### config.mk
export PLATFORM = ihp-sg13g2
export DESIGN_NAME = up_down_counter
export DESIGN_NICKNAME = d
export VERILOG_FILES = /design/src/rtl/up_down_counter_pkg.sv /design/src/rtl/up_down_counter.sv
export SDC_FILE = /design/constraint.sdc
export NUM_CORES = 1
export LEC_CHECK = 0
export ABC_AREA = 0
export BUFFER_PORTS_ARGS = -buffer_cell sg13g2_buf_2
export CAP_MARGIN = 40
export CORE_AREA = 18 18 81 84
export DETAILED_ROUTE_END_ITERATION = 7
export DIE_AREA = 0 0 99 102
export HOLD_SLACK_MARGIN = 0.12
export PLACE_DENSITY = 0.3
export SETUP_SLACK_MARGIN = 0.5
export SLEW_MARGIN = 20
export SYNTH_ARGS = -nofsm -noshare
export SYNTH_HDL_FRONTEND = slang
export SYNTH_SLANG_ARGS = --single-unit
### constraint.sdc
create_clock -name clk -period 0.8 [get_ports clk]
set_input_delay 0.12 -clock clk [delete_from_list [all_inputs] [get_ports clk]]
set_output_delay 0.12 -clock clk [all_outputs]
set_load 0.03 [all_outputs]
### src/rtl/up_down_counter_pkg.sv
// Shared definitions for the up/down counter: direction encoding and default width.
package up_down_counter_pkg;

    typedef enum logic {
        DIR_DOWN = 1'b0,
        DIR_UP   = 1'b1
    } dir_e;

    localparam int DEFAULT_N = 4;

endpackage

### src/rtl/up_down_counter.sv
// N-bit wrapping up/down counter with enable, pause and direction control.
// The count comes straight from a register that asynchronous reset clears.
module up_down_counter
    import up_down_counter_pkg::*;
#(
    parameter int N = DEFAULT_N
) (
    input  logic         clk,
    input  logic         reset,
    input  logic         enable,
    input  logic         pause,
    input  logic         up_down,
    output logic [N-1:0] count
);

    localparam logic [N-1:0] ONE = N'(1);

    // Priority: enable gates everything, then pause, then direction.
    // Unsigned N-bit arithmetic wraps naturally in both directions.
    function automatic logic [N-1:0] next_count(
        input logic [N-1:0] cur,
        input logic         en,
        input logic         pa,
        input dir_e         dir
    );
        logic [N-1:0] nxt;
        nxt = cur;
        if (en && !pa) begin
            if (dir == DIR_UP) nxt = cur + ONE;
            else               nxt = cur - ONE;
        end
        return nxt;
    endfunction

    always_ff @(posedge clk or posedge reset) begin
        if (reset) count <= '0;
        else       count <= next_count(count, enable, pause, dir_e'(up_down));
    end

endmodule

## Word-level counts from Yosys, hierarchy flattened

Cells that the tools add are included.

- Register bits after elaboration: 4
- Input bits: 5
- Output and inout port bits: 4
- Word-level logic and storage cells: 6

- Add/sub/neg operators: 2
- Mux-type cells: 1
- Reductions and logical operators: 2

Operators with widths:

| kind | number |
|---|---|
| 4-bit by 1-bit adder with 4-bit output (second input constant) | 1 |
| 4-bit two-way mux | 1 |
| 4-bit by 1-bit subtractor with 4-bit output (second input constant) | 1 |
| 1-bit logical AND | 1 |
| 1-bit zero test | 1 |

## Depth between registers and ports, before layout

- Depth in word-level cells: 2
- Mapped depth: 3
- Mapped depth without buffers: 3

## Worst setup path before layout

Ideal clock, no wire load.

- Path kind: register to register
- From: register count[0]
- To: register count[3]
- Setup time: 126 ps
- Arrival: 652 ps
- Required time: 674 ps
- Setup slack: 22 ps
- Cell stages (with the launch flop): 4
- Path buffers: 0
- Clock period less this slack: 778 ps
- Cells stage by stage: dfrbpq_1 and4_1 o21ai_1 xnor2_1

- Longest elaborated chain between the ends: 2
- Elaborated cells on any way between the ends: 3
- Those cells by class: 2 x add/sub; 1 x mux

RTL lines:

| element | RTL line | RTL |
|---|---|---|
| from (decl) | up_down_counter.sv:13 | `output logic [N-1:0] count` |
| from (signal assigned) | up_down_counter.sv:37 | `else count <= next_count(count, enable, pause, dir_e'(up_down));` |
| 4-bit by 1-bit subtractor with 4-bit output or 4-bit by 1-bit adder with 4-bit output (tied branches) | up_down_counter.sv:30, up_down_counter.sv:29 |  |
| 4-bit two-way mux * | up_down_counter.sv:29 | `if (dir == DIR_UP) nxt = cur + ONE;` |

Mark *: on every way between the ends. The rest lies on a longest branch, timed or not.
A chain may end at the register's enable or synchronous reset.

## Worst setup path in the final report

- From: register count[0]
- To: output count[0]

No word-level cell between the ends.

==> qor.csv <==
stage;metric;value;unit
setup_path;critical-path maximum fanout;7;
floorplan;Die Wd;99;um
layout;share of cells above drive strength 1;60.6;%
global_routing;largest net degree at the start of global routing;8;
sta;pin slew with the least headroom to its limit;0.112;ns
sta;pins over their fanout limit;0;
clocking;clk buf depth;2;
floorplan;die area;0.0101;sq mm
placed_design;port bufs;8;
sta;Final period util;83.4;%
layout;Top reg by flops;count;
floorplan;tap cell count;0;
sta;RSZ-0062 raised after global routing;yes;
status;status;finished, final reports clean;
route;DRT antenna net count;0;
clocking;worst skew pair latency;0.14;ns
route;Post-Route WL;860;um
sta;Sum Neg Setup Slack;0;ns
synth;Cell Area, Synth;370;sq um
clocking;cts hold-fix bufs;0;
setup_path;Setup CP Type;reg -> out;
clocking;cts bufs inserted;3;
clocking;Root Driver;buf_2;
placed_design;GP Congestion;0.500;
route;residual DRC count;0;
synth;largest family of logic cells by synthesized area;simple AND/OR/NAND/NOR gates;
global_routing;initial antenna violation count;0;
route;wire per inst;26.1;um
clocking;clock tree from TritonCTS;done;
synth;#FFs+latches synth;4;
synth;Simple-Gate Fraction of Synth Area;21.1;%
sta;FMAX;1500;MHz
route;via/cell ratio;5.15;
floorplan;core area;0.00401;sq mm
synth;post-synth top area share;52.9;%
power_and_ir_drop;P per Cell Area;1970;mW/mm^2
synth;Mapped Cells;18;
route;drt initial violations;2;
synth;post-synthesis compound-gate area fraction;4.90;%
synth;Distinct cells, synth;11;
global_routing;Total Routing Usage GR;1.34;%
route;first drt pass iteration count;2;
power_and_ir_drop;leakage power;217;nW
synth;Yosys top cell by area;dfrbpq_1;
global_routing;GRT Residual Overflow;0;
setup_path;Worst setup EP type;output port;
floorplan;effective utilization at floorplan;9.23;%
clocking;clk sinks;4;
global_routing;first-pass GRT wire length;1.30;mm
global_routing;vias in the first global route;193;
synth;mux cell area share after synthesis;0;%
sta;Fin. Hold Viols;0;
layout;top flop regs;count x4;
layout;Fill cells;306;
floorplan;Chip Height;102;um
clocking;H-tree depth;1;
setup_path;Worst EP arrival;0.55;ns
flow_run;max cap viols;0;
layout;Total Nets Final;40;
sta;Fin Clk Skew;0.00256;ns
synth;YS warnings;1;
setup_path;Worst setup SP type;flip-flop;
power_and_ir_drop;peak supply drop;11.6;mV
layout;Non-Filler Instances;33;
sta;Final Setup Violations;0;
min_path;min-delay worst type;in -> reg;
layout;max FFs per register;4;
route;routed vias;170;
floorplan;Row Count;17;
synth;Net Count, Synth;23;
floorplan;I/O pin cnt;9;
synth;XOR/XNOR share of the synthesized area;19.6;%
layout;area grow syn2layout;49.0;%
sta;Slew Viols, Final;0;
sta;min Tclk post-route;0.667;ns
sta;Slew HR;95.5;%
setup_path;critical path required time;0.68;ns
layout;Ant. Diodes;0;
synth;Post-Syn Area per Cell;20.6;sq um
clocking;CTS clk-pin slew, worst paths;0.03;ns
synth;ranking of synthesized cells by area;dfrbpq_1 (53%), xnor2_1 (16%), nor4_2 (5.9%), o21ai_1 (4.9%), and4_1 (3.9%);
synth;register area share after synthesis;52.9;%
placed_design;placed insts;26;
per-layer routing:
layer | global-route usage (%) | routed length (um) | share of wire [%]
Metal2 | 1.93 | 309 | 36
Metal3 | 3.23 | 550 | 64
Metal4 | 0 | 0 | 0
Metal5 | 0 | 0 | 0
critical path, cell delays in order (launching register included):
cell and delay, ns:
dfrbpq_2 0.23, buf_2 0.10, buf_8 0.08
power by group:
group          total, mW  switching, mW  internal, mW
Clock              0.129         0.0555        0.0732
Combinational      0.443          0.193         0.250
Sequential         0.513         0.0821         0.431
Total               1.08          0.330         0.754
kinds of logic after synthesis:
| family | count (synthesis) |
|---|---|
| buf+inv | 1 |
| simple gates | 6 |
| flops | 4 |
| xor+xnor | 5 |
| compound gates | 2 |
cells in the final DEF (no fill, tap or decap):
master | Yosys | routed
nand2_1 | 1 | 1
nor4_2 | 1 | 1
buf_8 | 0 | 2
buf_1 | 0 | 2
and4_1 | 1 | 1
and3_1 | 1 | 1
nor2b_2 | 1 | 1
nor3_1 | 1 | 1
xor2_1 | 1 | 1
buf_2 | 0 | 9
inv_2 | 0 | 1
buf_4 | 0 | 2
o21ai_1 | 2 | 2
xnor2_1 | 4 | 4
dfrbpq_2 | 0 | 4
timing repair:
item	in CTS	in global routing
gates resized for setup	1	5
hold endpoints to repair	0	0
endpoints found under the setup margin	8	8
pin swaps	2	1
setup buffers	1	3
cloned	0	0
cells in the mapped netlist:
cell,number
dfrbpq_1,4
xnor2_1,4
o21ai_1,2
and3_1,1
and4_1,1
inv_1,1
nand2_1,1
nor2b_2,1
nor3_1,1
nor4_2,1
xor2_1,1
area by class of cell:
cell class | count | area, sq um | share of cell area [%]
Multi-Input combinational cell | 13 | 169 | 30.6
Timing Repair Buffer | 12 | 145 | 26.3
Inverter | 1 | 7.26 | 1.32
Sequential cell | 4 | 203 | 36.8
Clock buffer | 3 | 27.2 | 4.93
per-stage QoR:
| stage | instance area, sq um | power, mW | hold WS [ns] | utilization [%] | worst slack (ns) |
|---|---|---|---|---|---|
| after global routing | 552 | 1.15 | 0.174 | 13.8 | 0.0794 |
| final | 552 | 1.08 | 0.173 | 13.8 | 0.133 |
| after floorplan | 379 | 0.690 | 0.233 | - | 0.113 |
| after detailed placement | 452 | 0.811 | 0.269 | 11.3 | 0.132 |
| after global placement | 452 | 0.807 | 0.267 | 11.3 | 0.136 |
| after CTS | 492 | 0.961 | 0.177 | 12.3 | 0.140 |
path summary, 6_finish.rpt:
check / startpoint / endpoint / slack (ns) / depth (start not counted)
worst max-delay path: count[0] / count[0] / 0.13 / 2
worst min-delay path: pause / count[0] / 0.17 / 3
worst min register to register: count[3] / count[3] / 0.28 / 1
min in group asynchronous: reset / count[3] / 0.21 / 2
worst max register to register: count[0] / count[3] / 0.15 / 3
max in group asynchronous: reset / count[1] / 0.56 / 2
Note: power is estimated with default switching activity, not from simulation.
